$ cat src/rtl/ofmap_serializer.sv
// Serializes packed NUM_INPUTS-lane activation vectors into a single-lane
// valid/ready stream, lane 0 first, honouring a per-vector valid-lane count.
module ofmap_serializer #(
    parameter int unsigned  DATA_WIDTH = 16,
    parameter int unsigned  NUM_INPUTS = 4,
    localparam int unsigned LW         = $clog2(NUM_INPUTS + 1)
) (
    input  logic                             clk,
    input  logic                             reset,
    input  logic [NUM_INPUTS*DATA_WIDTH-1:0] in_data,
    input  logic [LW-1:0]                    in_lanes,
    input  logic                             in_valid,
    output logic                             in_ready,
    output logic [DATA_WIDTH-1:0]            out_data,
    output logic                             out_valid,
    input  logic                             out_ready,
    output logic                             out_last,
    output logic                             busy
);

    localparam int unsigned IW = $clog2(NUM_INPUTS);
    localparam int unsigned VW = NUM_INPUTS * DATA_WIDTH;

    typedef enum logic {
        S_IDLE,
        S_SEND
    } state_t;

    state_t                  r_state;
    logic [VW-1:0]           r_buf;
    logic [IW-1:0]           r_idx;
    logic [IW-1:0]           r_last_idx;
    logic [DATA_WIDTH-1:0]   r_out_data;
    logic                    r_out_valid;
    logic                    r_out_last;
    logic                    r_busy;

    logic [LW-1:0]           w_n_eff;
    logic [IW-1:0]           w_last_idx;
    logic [IW-1:0]           w_idx_next;
    logic                    w_accept;

    // Zero or oversized lane counts mean a full vector.
    assign w_n_eff    = (in_lanes == '0 || in_lanes > LW'(NUM_INPUTS)) ? LW'(NUM_INPUTS) : in_lanes;
    assign w_last_idx = IW'(w_n_eff - LW'(1));
    assign w_idx_next = r_idx + IW'(1);

    // Accepting on the final beat keeps back-to-back vectors bubble-free.
    assign in_ready = !reset && ((r_state == S_IDLE) ||
                                 (r_state == S_SEND && r_out_last && out_ready));
    assign w_accept = in_valid && in_ready;

    always_ff @(posedge clk) begin
        if (reset) begin
            r_state     <= S_IDLE;
            r_buf       <= '0;
            r_idx       <= '0;
            r_last_idx  <= '0;
            r_out_data  <= '0;
            r_out_valid <= 1'b0;
            r_out_last  <= 1'b0;
            r_busy      <= 1'b0;
        end else if (w_accept) begin
            r_state     <= S_SEND;
            r_buf       <= in_data;
            r_idx       <= '0;
            r_last_idx  <= w_last_idx;
            r_out_data  <= in_data[DATA_WIDTH-1:0];
            r_out_valid <= 1'b1;
            r_out_last  <= (w_last_idx == '0);
            r_busy      <= 1'b1;
        end else if (r_state == S_SEND && out_ready) begin
            if (r_out_last) begin
                r_state     <= S_IDLE;
                r_out_valid <= 1'b0;
                r_out_last  <= 1'b0;
                r_busy      <= 1'b0;
            end else begin
                // Buffer shifts down so the current lane always sits at the bottom.
                r_buf       <= r_buf >> DATA_WIDTH;
                r_idx       <= w_idx_next;
                r_out_data  <= r_buf[2*DATA_WIDTH-1:DATA_WIDTH];
                r_out_last  <= (w_idx_next == r_last_idx);
            end
        end
    end

    assign out_data  = r_out_data;
    assign out_valid = r_out_valid;
    assign out_last  = r_out_last;
    assign busy      = r_busy;

endmodule

$ cat config.mk
export PLATFORM = asap7
export DESIGN_NAME = ofmap_serializer
export DESIGN_NICKNAME = d
export VERILOG_FILES = /design/src/rtl/ofmap_serializer.sv
export SDC_FILE = /design/constraint.sdc
export NUM_CORES = 1
export LEC_CHECK = 0
export BUFFER_PORTS_ARGS = -buffer_cell BUFx2_ASAP7_75t_R
export CAP_MARGIN = 20
export CORE_ASPECT_RATIO = 1.4
export CORE_MARGIN = 2.5
export CORE_UTILIZATION = 50
export CORNER = TC
export CTS_BUF_LIST = BUFx4_ASAP7_75t_R BUFx8_ASAP7_75t_R BUFx16f_ASAP7_75t_R
export DETAILED_ROUTE_END_ITERATION = 16
export PLACE_DENSITY = 0.86
export SYNTH_ARGS = -nofsm -noshare
export SYNTH_HDL_FRONTEND = slang
export SYNTH_SLANG_ARGS = --single-unit
$ cat constraint.sdc
# times in ps, capacitances in fF
create_clock -name clk -period 310 [get_ports clk]
set_input_delay 31 -clock clk [delete_from_list [all_inputs] [get_ports clk]]
set_output_delay 31 -clock clk [all_outputs]
set_load 0.5 [all_outputs]
==> impl_results.md, run 1 <==
* Setup TNS Final at 0 ps
* Relative max-transition margin at 0.700
* Final Cell Area at 59.9 µm²
* Unrepaired setup endpoints after global routing: no
* Routed WL at 1070 µm
* Power share of the clock group at 0.309
* Final setup skew at 3.20 ps
* Total Die Area at 222 µm²
* Core footprint at 93.7 µm²
* M4 wire length at 113 µm
* Routed vias/inst at 6.24
* Width of the chip at 13.3 µm
* Placed wire-length estimate at 768 µm
* M2 Use GR at 0.112
* Number of buffers inserted during clock tree synthesis at 9
* Power Density at approximately 10000 nW/µm²
* Clock-pin slew on the worst setup and hold paths at 21 ps
* Count of cell types in the netlist at 24
* Wire length per cell at 1.84 µm
* Final layout net count at 563
* Worst IR drop on VDD at 0.00378 V
* Sw frac at 0.251
* Post-detailed-route DRC marker count at 0
* Total length of routed M3 wires at 483 µm
* Most common cell after layout, fill and taps aside: BUFx2
* Number of nets still failing antenna checks after routing at 0
* Sum of overflow across all layers after global routing at 0
* Worst Slack Setup Final at 24.6 ps
* Max frequency at 3500 MHz
* Slew at the pin with the worst max-slew slack at 96.0 ps
* Kind of capture point of the worst setup path: output pin
* Critical Path Source Type: register
* Port Buffer Count at 90
* Later-pin clock latency in the skew report at 62 ps
* Flop and latch count out of synthesis at 70
* Slew Viols, Final at 0
* Comb power frac at 0.186
* Leakage Power at 50.6 nW
* Vertical die dimension at roughly 17 µm
* Final antenna diode count at 0
* Data required time of the critical path at 279 ps
* Number of cells after detailed placement at 513
* Data arrival time of the worst path at 254 ps
* Worst min path class: input port to register
* Setup CP Type: register to output pin
* TritonCTS Sinks at 70
* Count of standard-cell rows at 42
* Syn nets at 449
* Number of buffers and inverters on the critical path at 3
* Share of cells above drive strength 1 at 0.435
* IO Count at 91
* Sequential-to-total area share from yosys stat at 0.419
* Synth warnings at 1
* Final critical path time including I/O delays and setup at 285 ps
* Highest-count cells in the layout ignoring fill and taps: BUFx2, NAND2x1, DFFHQNx1
* Post-synthesis area per instance at 0.129 µm²
* Deepest clock path buffer count at 2
* Post-detailed-placement cell area at 54.2 µm²
* Delay of the slowest cell on the worst path at a little under 70 ps
* Routability-driven placement congestion ratio at 0.547
* Period utilization at 0.921
* Wire length of the first global-routing pass at 1720 µm
* Post-CTS setup-driven buffer insertion count at 0
* Number of max-cap violations at 0
* CTS tree: built
* Switching power at 157 µW
* Setup violations, final at 0
* First-pass iteration count of the detailed router at 3
* Depth of the CTS H-tree at 3
* Total count of hold-check failures in the final report at 0
* Synth-to-layout area growth at 22.9%
* Cell count after synthesis at 378
* Root Driver: BUFx4
* Busiest layer in global routing: M2
* Total number of vias at between 3000 and 4000
* Core Util, Final at 0.639
* Critical path peak fanout at 18
* Routed length on M2 at 378 µm
* DRT iter0 DRCs at 133
* Via count of the first global-routing pass at between 3000 and 4000
* Outcome: finished, final reports clean
* Cell area after technology mapping at between 40 and 50 µm²
* Tot GR Track Use at 0.0587
* Starting density of the core at 0.520
* Sequential group share of total power at 0.504
* Family of cells with the greatest summed delay on the critical path: flip-flops
* Fin cells at 581
* Cell Int Power at 469 µW
* Global routing M4 resource utilization at 0.0289
* Maximum number of pins on one net before global-route repair at 51
* Overall power of the completed layout at approximately 630 µW
* M3 usage at 0.108
* Pre-CTS setup slack at roughly 50 ps
* Crit-path cells: INVx2, AO21x1, BUFx3, AND2x2, BUFx2
* Worst hold margin at 4.12 ps
* Critical-path top delay cell: DFFHQNx1
==> cells by family after synthesis <==
group	Yosys count	share of synthesized area
AOI/OAI and AO/OA	91	0.211
DFF	70	0.419
and+or+nand+nor	127	0.234
buffers and inverters	87	0.126
xor gates and xnor gates	3	0.00988
==> power groups by stage <==
| stage | clock network, mW | logic (mW) | registers (mW) |
|---|---|---|---|
| after floorplan | 0 | 0.0885 | 0.325 |
| after global placement | 0 | 0.104 | 0.326 |
| after detailed placement | 0 | 0.105 | 0.327 |
| after CTS | 0.196 | 0.117 | 0.316 |
| after global routing | 0.204 | 0.124 | 0.317 |
| final | 0.194 | 0.117 | 0.316 |
==> registers in the layout, summed over array words and instances, names as in the netlist <==
name        flops
r_last_idx      2
busy            1
r_idx           2
r_buf          64
out_last        1
==> area by class of cell <==
cell class,instances,area [µm²]
Sequential cell,70,20.4
Tap cell,84,2.45
Multi-Input combinational cell,221,22.2
Inverter,39,1.74
Timing Repair Buffer,151,11.3
Fill cell,502,33.8
Clock buffer,16,1.85
==> routing by layer <==
layer,share of wire,vias up
M1,-,1512
M2,0.35,1837
M3,0.45,206
M4,0.11,71
M5,0.090,0
M6,0,0
M7,0,-
==> cells in the mapped netlist (all sizes together) <==
cell type / count / share of area
NAND2: 97 / 0.17
DFFHQN: 70 / 0.42
AO32: 48 / 0.11
BUF: 48 / 0.090
INV: 39 / 0.036
OA21: 20 / 0.042
AND3: 19 / 0.037
OA211: 18 / 0.043
AND2: 4 / 0.0084
OR3: 4 / 0.0072
AO21: 3 / 0.0054
XNOR2: 3 / 0.0099
OR4: 2 / 0.0042
AOI211: 1 / 0.0036
NAND3: 1 / 0.0033
OAI21: 1 / 0.0024
==> worst register-to-register path, stage by stage, from the launching register on <==
cell	delay [ps]
DFFHQNx1	70
INVx2	16
OR3x1	51
BUFx3	49
OA211x2	57
OA21x2	24
==> path summary, 6_finish.rpt <==
path                               start                      to  slack (ps)  cells after the start
setup reg to reg   out_last$_SDFFE_PP0P_  r_buf[49]$_SDFFE_PP0P_          40                      5
hold reg to reg   r_buf[60]$_SDFFE_PP0P_  r_buf[44]$_SDFFE_PP0P_          71                      2
hold / removal               in_data[30]  r_buf[30]$_SDFFE_PP0P_           4                      3
setup / recovery   out_last$_SDFFE_PP0P_                in_ready          25                      5
==> repair_timing <==
action	CTS	global route
hold buffers	51	1
setup endpoints to repair	0	0
resized for setup	0	0
hold endpoints to repair	50	1
No activity file was read; power rests on OpenSTA's default activity.
==> run 2: changes to the inputs <==
--- a/config.mk
+++ b/config.mk
@@ -6,8 +6,6 @@
 export NUM_CORES = 1
 export LEC_CHECK = 0
 export BUFFER_PORTS_ARGS = -buffer_cell BUFx2_ASAP7_75t_R
-export CAP_MARGIN = 20
-export CORE_ASPECT_RATIO = 1.4
 export CORE_MARGIN = 2.5
 export CORE_UTILIZATION = 50
 export CORNER = TC
==> impl_results.md, run 2 (same netlist as run 1, synthesis figures left out) <==
* Most common cell after layout, fill and taps aside: BUFx2 (unchanged)
* Critical path peak fanout at 18 (unchanged)
* Placed wire-length estimate at 802 µm (was 768 µm)
* Slew Viols, Final at 0 (unchanged)
* Worst Slack Setup Final at 27.6 ps (was 24.6 ps)
* Root Driver: BUFx4 (unchanged)
* TritonCTS Sinks at 70 (unchanged)
* Starting density of the core at 0.524 (was 0.520)
* Tot GR Track Use at 0.0589 (was 0.0587)
* Period utilization at 0.911 (was 0.921)
* Total length of routed M3 wires at 451 µm (was 483 µm)
* Core footprint at 92.9 µm² (was 93.7 µm²)
* Worst IR drop on VDD at 0.00343 V (was 0.00378 V)
* Setup slack, reg-to-reg at 49 ps (was 40 ps)
* Total area of multi-input combinational cells at 22.2 µm² (unchanged)
* Routed WL at 1090 µm (was 1070 µm)
* Worst Hold End: r_buf[25]$_SDFFE_PP0P_ (was r_buf[30]$_SDFFE_PP0P_)
* Worst min path class: input port to register (unchanged)
* DRT iter0 DRCs at 116 (was 133)
* Number of nets still failing antenna checks after routing at 0 (unchanged)
* Post-detailed-route DRC marker count at 0 (unchanged)
* Slew at the pin with the worst max-slew slack at 96.8 ps (was 96.0 ps)
* Number of buffers and inverters on the critical path at 3 (unchanged)
* Worst hold path stage count at 3 (unchanged)
* Delay of the slowest cell on the worst path at 68 ps (was 70 ps)
* Clock-pin slew on the worst setup and hold paths at 22 ps (was 21 ps)
* Largest registers: r_buf: 64 flops, r_idx: 2 flops, r_last_idx: 2 flops (unchanged)
* Depth of the CTS H-tree at 3 (unchanged)
* Origin of the worst setup path: out_last$_SDFFE_PP0P_ (unchanged)
* Final setup skew at 3.65 ps (was 3.20 ps)
* Synth-to-layout area growth at 21.8% (was 22.9%)
* IO Count at 91 (unchanged)
* Relative max-transition margin at 0.698 (was 0.700)
* Count of standard-cell rows at 35 (was 42)
* Post-CTS setup-driven buffer insertion count at 0 (unchanged)
* Setup CP Type: register to output pin (unchanged)
* Register cell area after layout at 20.4 µm² (unchanged)
* Leakage Power at 50.4 nW (was 50.6 nW)
* Port Buffer Count at 90 (unchanged)
* RR Endpoint: r_buf[31]$_SDFFE_PP0P_ (was r_buf[49]$_SDFFE_PP0P_)
* Share of cells above drive strength 1 at 0.435 (unchanged)
* Crit-path cells: INVx2, AO21x1, BUFx3, AND2x2, BUFx2 (unchanged)
* Sum of overflow across all layers after global routing at 0 (unchanged)
* Setup violations, final at 0 (unchanged)
* Critical-path top delay cell: DFFHQNx1 (unchanged)
* Family of cells with the greatest summed delay on the critical path: flip-flops (unchanged)
* Launching point of the worst reg2reg path: out_last$_SDFFE_PP0P_ (unchanged)
* Max FFs per register at 64 (unchanged)
* Deepest clock path buffer count at 2 (unchanged)
* Count of cells along the worst register-to-register path at 5 (unchanged)
* Post-cts repair resize count at 0 (unchanged)
* Vertical die dimension at 14.9 µm (was 16.7 µm)
* Pre-CTS setup slack at 53.0 ps (was 49.9 ps)
* Routed length on M2 at 423 µm (was 378 µm)
* Data required time of the critical path at 279 ps (about the same)
* Outcome: finished, final reports clean (unchanged)
* Width of the chip at 14.9 µm (was 13.3 µm)
* Data arrival time of the worst path at 251 ps (was 254 ps)
* First-pass iteration count of the detailed router at 4 (was 3)
* M4 wire length at 149 µm (was 113 µm)
* Setup TNS Final at 0 ps (unchanged)
* Number of buffers inserted during clock tree synthesis at 9 (unchanged)
* Power Density at 10200 nW/µm² (was 10500 nW/µm²)
* Via count of the first global-routing pass at 3518 (was 3564)
* Final layout net count at 563 (unchanged)
* Unrepaired setup endpoints after global routing: no (unchanged)
* Critical Path Source Type: register (unchanged)
* Max frequency at 3540 MHz (was 3500 MHz)
* Wire length per cell at 1.92 µm (was 1.84 µm)
* Fill cells at 488 (was 502)
* CTS tree: built (unchanged)
* Routability-driven placement congestion ratio at 0.530 (was 0.547)
* Core Util, Final at 0.639 (about the same)
* Maximum number of pins on one net before global-route repair at 51 (unchanged)
* Later-pin clock latency in the skew report at 61 ps (was 62 ps)
* Wire length of the first global-routing pass at 1730 µm (was 1720 µm)
* Final antenna diode count at 0 (unchanged)
* Kind of capture point of the worst setup path: output pin (unchanged)
* Hold path startpoint: in_data[25] (was in_data[30])
* Final critical path time including I/O delays and setup at 282 ps (was 285 ps)
* Total count of hold-check failures in the final report at 0 (unchanged)
* Total Die Area at 221 µm² (was 222 µm²)
* Overall power of the completed layout at 607 µW (was 627 µW)
* Total number of vias at 3688 (was 3626)
* Number of max-cap violations at 0 (unchanged)
* Highest-count cells in the layout ignoring fill and taps: BUFx2, NAND2x1, DFFHQNx1 (unchanged)
* Register containing the most flip-flops in the final layout: r_buf (unchanged)
* Routed vias/inst at 6.50 (was 6.24)
## run 2: cell count changes in the layout (fill, tap and decap cells not counted), sizes merged
cell | before | now
BUF | 167 | 163
INV | 39 | 43
## run 2: report_power, final
part           internal [mW]  switching (mW)  total, mW
logic                 0.0650          0.0530      0.118
registers              0.298          0.0184      0.316
clock network         0.0828          0.0900      0.173
total                  0.446           0.161      0.607
## run 2: per-stage QoR
step                      std cells  cell area (µm²)  hold WS, ps
after floorplan                 378             48.7         27.5
after global placement          500             54.0         46.6
after detailed placement        500             54.0         47.5
after global routing            567             59.3        0.704
after CTS                       567             59.3         3.16
final                           567             59.3         4.30
## run 2: worst max path at each step
stage | endpoint | slack (ps) | cells past startpoint
after CTS | in_ready | 27 | 5
after global routing | in_ready | 17 | 5
after floorplan | r_idx[1]$_SDFFE_PP0P_ | 87 | 6
after detailed placement | r_buf[17]$_SDFFE_PP0P_ | 53 | 5
after global placement | r_buf[20]$_SDFFE_PP0P_ | 58 | 5
final | in_ready | 28 | 5
## run 2: repair_timing
item                                    CTS  global route
hold endpoints to repair                 50             0
hold buffers                             51             0
endpoints found under the setup margin    0             0
## run 2: area by class of cell
cell class                      instances  area share
Multi-Input combinational cell        221       0.374
Sequential cell                        70       0.344
Timing Repair Buffer                  151       0.191
Tap cell                               70      0.0344
Inverter                               39      0.0293
Clock buffer                           12      0.0231
Clock inverter                          4     0.00418
## run 2: per-layer routing
layer | vias up | track usage | share of wire
M7 | - | 0 | 0
M6 | 0 | 0 | 0
M5 | 0 | 0.0294 | 0.061
M4 | 38 | 0.0346 | 0.14
M3 | 243 | 0.0958 | 0.41
M2 | 1895 | 0.132 | 0.39
M1 | 1512 | - | -
## run 2: worst register-to-register path: stages (launching register included)
cell      delay (ps)
DFFHQNx1          68
INVx2             15
OR3x1             52
BUFx6f            49
NAND2x1           37
AO32x1            27
==> run 3: changes to the inputs <==
--- a/config.mk
+++ b/config.mk
@@ -5,7 +5,7 @@
 export SDC_FILE = /design/constraint.sdc
 export NUM_CORES = 1
 export LEC_CHECK = 0
-export BUFFER_PORTS_ARGS = -buffer_cell BUFx2_ASAP7_75t_R
+export BUFFER_PORTS_ARGS = -buffer_cell BUFx4_ASAP7_75t_R
 export CORE_MARGIN = 2.5
 export CORE_UTILIZATION = 50
 export CORNER = TC
==> impl_results.md, run 3 (same netlist as run 1, synthesis figures left out) <==
* Unrepaired setup endpoints after global routing: no (unchanged)
* Routed WL at 1080 µm (was 1090 µm)
* Setup violations, final at 0 (unchanged)
* TritonCTS Sinks at 70 (unchanged)
* Fill cells at 470 (was 488)
* Via count of the first global-routing pass at 3452 (was 3518)
* Data required time of the critical path at 279 ps (about the same)
* Count of cells along the worst register-to-register path at 5 (unchanged)
* Clock-pin slew on the worst setup and hold paths at 25 ps (was 22 ps)
* Instance count on the critical path at 5 (unchanged)
* Power Density at 10200 nW/µm² (about the same)
* Critical-path top delay cell: DFFHQNx1 (unchanged)
* Critical Path Source Type: register (unchanged)
* Sum of overflow across all layers after global routing at 0 (unchanged)
* IO Count at 91 (unchanged)
* Core Util, Final at 0.667 (was 0.639)
* Share of cells above drive strength 1 at 0.433 (was 0.435)
* Post-cts repair resize count at 0 (unchanged)
* RR Endpoint: r_buf[55]$_SDFFE_PP0P_ (was r_buf[31]$_SDFFE_PP0P_)
* Later-pin clock latency in the skew report at 63 ps (was 61 ps)
* Pre-CTS setup slack at 39.9 ps (was 53.0 ps)
* Setup CP Type: register to output pin (unchanged)
* Starting density of the core at 0.524 (unchanged)
* Routability-driven placement congestion ratio at 0.521 (was 0.530)
* Relative max-transition margin at 0.614 (was 0.698)
* Largest registers: r_buf: 64 flops, r_idx: 2 flops, r_last_idx: 2 flops (unchanged)
* First-pass iteration count of the detailed router at 4 (unchanged)
* Synth-to-layout area growth at 27.2% (was 21.8%)
* Number of buffers and inverters on the critical path at 3 (unchanged)
* CTS tree: built (unchanged)
* Highest-count cells in the layout ignoring fill and taps: BUFx4, NAND2x1, DFFHQNx1 (was BUFx2, NAND2x1, DFFHQNx1)
* Port Buffer Count at 90 (unchanged)
* Number of cells after detailed placement at 499 (was 500)
* Total Die Area at 221 µm² (unchanged)
* Wire length per cell at 1.91 µm (was 1.92 µm)
* Count of standard-cell rows at 35 (unchanged)
* Data arrival time of the worst path at 260 ps (was 251 ps)
* Maximum number of pins on one net before global-route repair at 68 (was 51)
* Leakage Power at 55.4 nW (was 50.4 nW)
* Wire length of the first global-routing pass at 1710 µm (was 1730 µm)
* DRT iter0 DRCs at 90 (was 116)
* Max FFs per register at 64 (unchanged)
* Endpoint of the most critical setup path: in_ready (unchanged)
* Final critical path time including I/O delays and setup at 291 ps (was 282 ps)
* Worst Slack Setup Final at 18.8 ps (was 27.6 ps)
* Post-CTS setup-driven buffer insertion count at 0 (unchanged)
* Slew at the pin with the worst max-slew slack at 124 ps (was 96.8 ps)
* Number of max-cap violations at 0 (unchanged)
* Final antenna diode count at 0 (unchanged)
* Origin of the worst setup path: out_last$_SDFFE_PP0P_ (unchanged)
* Register cell area after layout at 20.4 µm² (unchanged)
* Number of buffers inserted during clock tree synthesis at 9 (unchanged)
* Delay of the slowest cell on the worst path at 69 ps (was 68 ps)
* Core footprint at 92.9 µm² (unchanged)
* Period utilization at 0.939 (was 0.911)
* Vertical die dimension at 14.9 µm (unchanged)
* Overall power of the completed layout at 634 µW (was 607 µW)
* Width of the chip at 14.9 µm (unchanged)
* Setup TNS Final at 0 ps (unchanged)
* Post-detailed-route DRC marker count at 0 (unchanged)
* Slew Viols, Final at 0 (unchanged)
* Kind of capture point of the worst setup path: output pin (unchanged)
* Tot GR Track Use at 0.0582 (was 0.0589)
* Outcome: finished, final reports clean (unchanged)
* Crit-path cells: INVx2, AO21x1, BUFx3, AND2x2, BUFx4 (was INVx2, AO21x1, BUFx3, AND2x2, BUFx2)
* Most common cell after layout, fill and taps aside: BUFx4 (was BUFx2)
* Worst min path class: input port to register (unchanged)
* Hold path startpoint: in_data[25] (unchanged)
* Total number of vias at 3669 (was 3688)
* Max frequency at 3430 MHz (was 3540 MHz)
* Setup slack, reg-to-reg at 48 ps (was 49 ps)
* Register containing the most flip-flops in the final layout: r_buf (unchanged)
* Root Driver: BUFx4 (unchanged)
* Launching point of the worst reg2reg path: out_last$_SDFFE_PP0P_ (unchanged)
* Routed vias/inst at 6.48 (was 6.50)
* Number of nets still failing antenna checks after routing at 0 (unchanged)
* Placed wire-length estimate at 778 µm (was 802 µm)
* Critical path peak fanout at 18 (unchanged)
* Final layout net count at 562 (was 563)
* Final setup skew at 3.92 ps (was 3.65 ps)
* Fin cells at 566 (was 567)
* Deepest clock path buffer count at 2 (unchanged)
* Worst IR drop on VDD at 0.00346 V (was 0.00343 V)
* Family of cells with the greatest summed delay on the critical path: buffers and inverters (was flip-flops)
* Depth of the CTS H-tree at 3 (unchanged)
* Total area of multi-input combinational cells at 22.2 µm² (unchanged)
* Total count of hold-check failures in the final report at 0 (unchanged)
## run 3: cell count changes in the layout (fill, tap and decap cells not counted)
| cell | previous run | this run |
|---|---|---|
| INVx3 | 1 | 4 |
| BUFx4 | 10 | 99 |
| BUFx16f | 0 | 1 |
| BUFx8 | 2 | 0 |
| INVx5 | 0 | 1 |
| BUFx3 | 7 | 6 |
| INVx6 | 0 | 1 |
| BUFx2 | 141 | 51 |
| INVx2 | 5 | 2 |
## run 3: per-stage QoR
stage | hold WS (ps) | area (µm²)
2_1_floorplan | 27.5 | 48.7
3_3_place_gp | 51.8 | 56.5
3_5_place_dp | 52.5 | 56.5
4_1_cts | 8.41 | 62.0
5_1_grt | 5.15 | 62.0
6_report | 9.16 | 62.0
## run 3: layout make-up
type | instances | share of cell area
Clock buffer | 10 | 0.0200
Clock inverter | 6 | 0.00823
Sequential cell | 70 | 0.329
Timing Repair Buffer | 150 | 0.224
Inverter | 39 | 0.0280
Tap cell | 70 | 0.0329
Multi-Input combinational cell | 221 | 0.358
## run 3: metal layers
metal,wire length (µm),GRT usage
M6,0,0
M5,74,0.0311
M2,427,0.130
M4,139,0.0315
M3,439,0.0949
M7,0,0
## run 3: how the worst min path moves through the flow
stage | end | slack (ps) | cells after the start
detailed placement | out_last$_SDFFE_PP0P_ | 53 | 2
floorplan | out_last$_SDFFE_PP0P_ | 27 | 1
global route | r_buf[27]$_SDFFE_PP0P_ | 5 | 3
CTS | r_buf[26]$_SDFFE_PP0P_ | 8 | 3
global placement | out_last$_SDFFE_PP0P_ | 52 | 2
finish | r_buf[25]$_SDFFE_PP0P_ | 9 | 3
## run 3: repair_timing
| item | CTS | global route |
|---|---|---|
| endpoints found under the hold margin | 50 | 0 |
| endpoints found under the setup margin | 0 | 0 |
| hold buffers | 51 | 0 |
## run 3: worst register-to-register path, stage delays in order (launching register included)
cell	delay, ps
DFFHQNx1	69
INVx2	15
OR3x1	33
BUFx6f	48
OA211x2	69
OA21x2	25
## run 3: where the power goes
group	internal, mW	switching [mW]
registers	0.297	0.0181
clock network	0.0834	0.104
logic	0.0781	0.0525
total	0.459	0.175
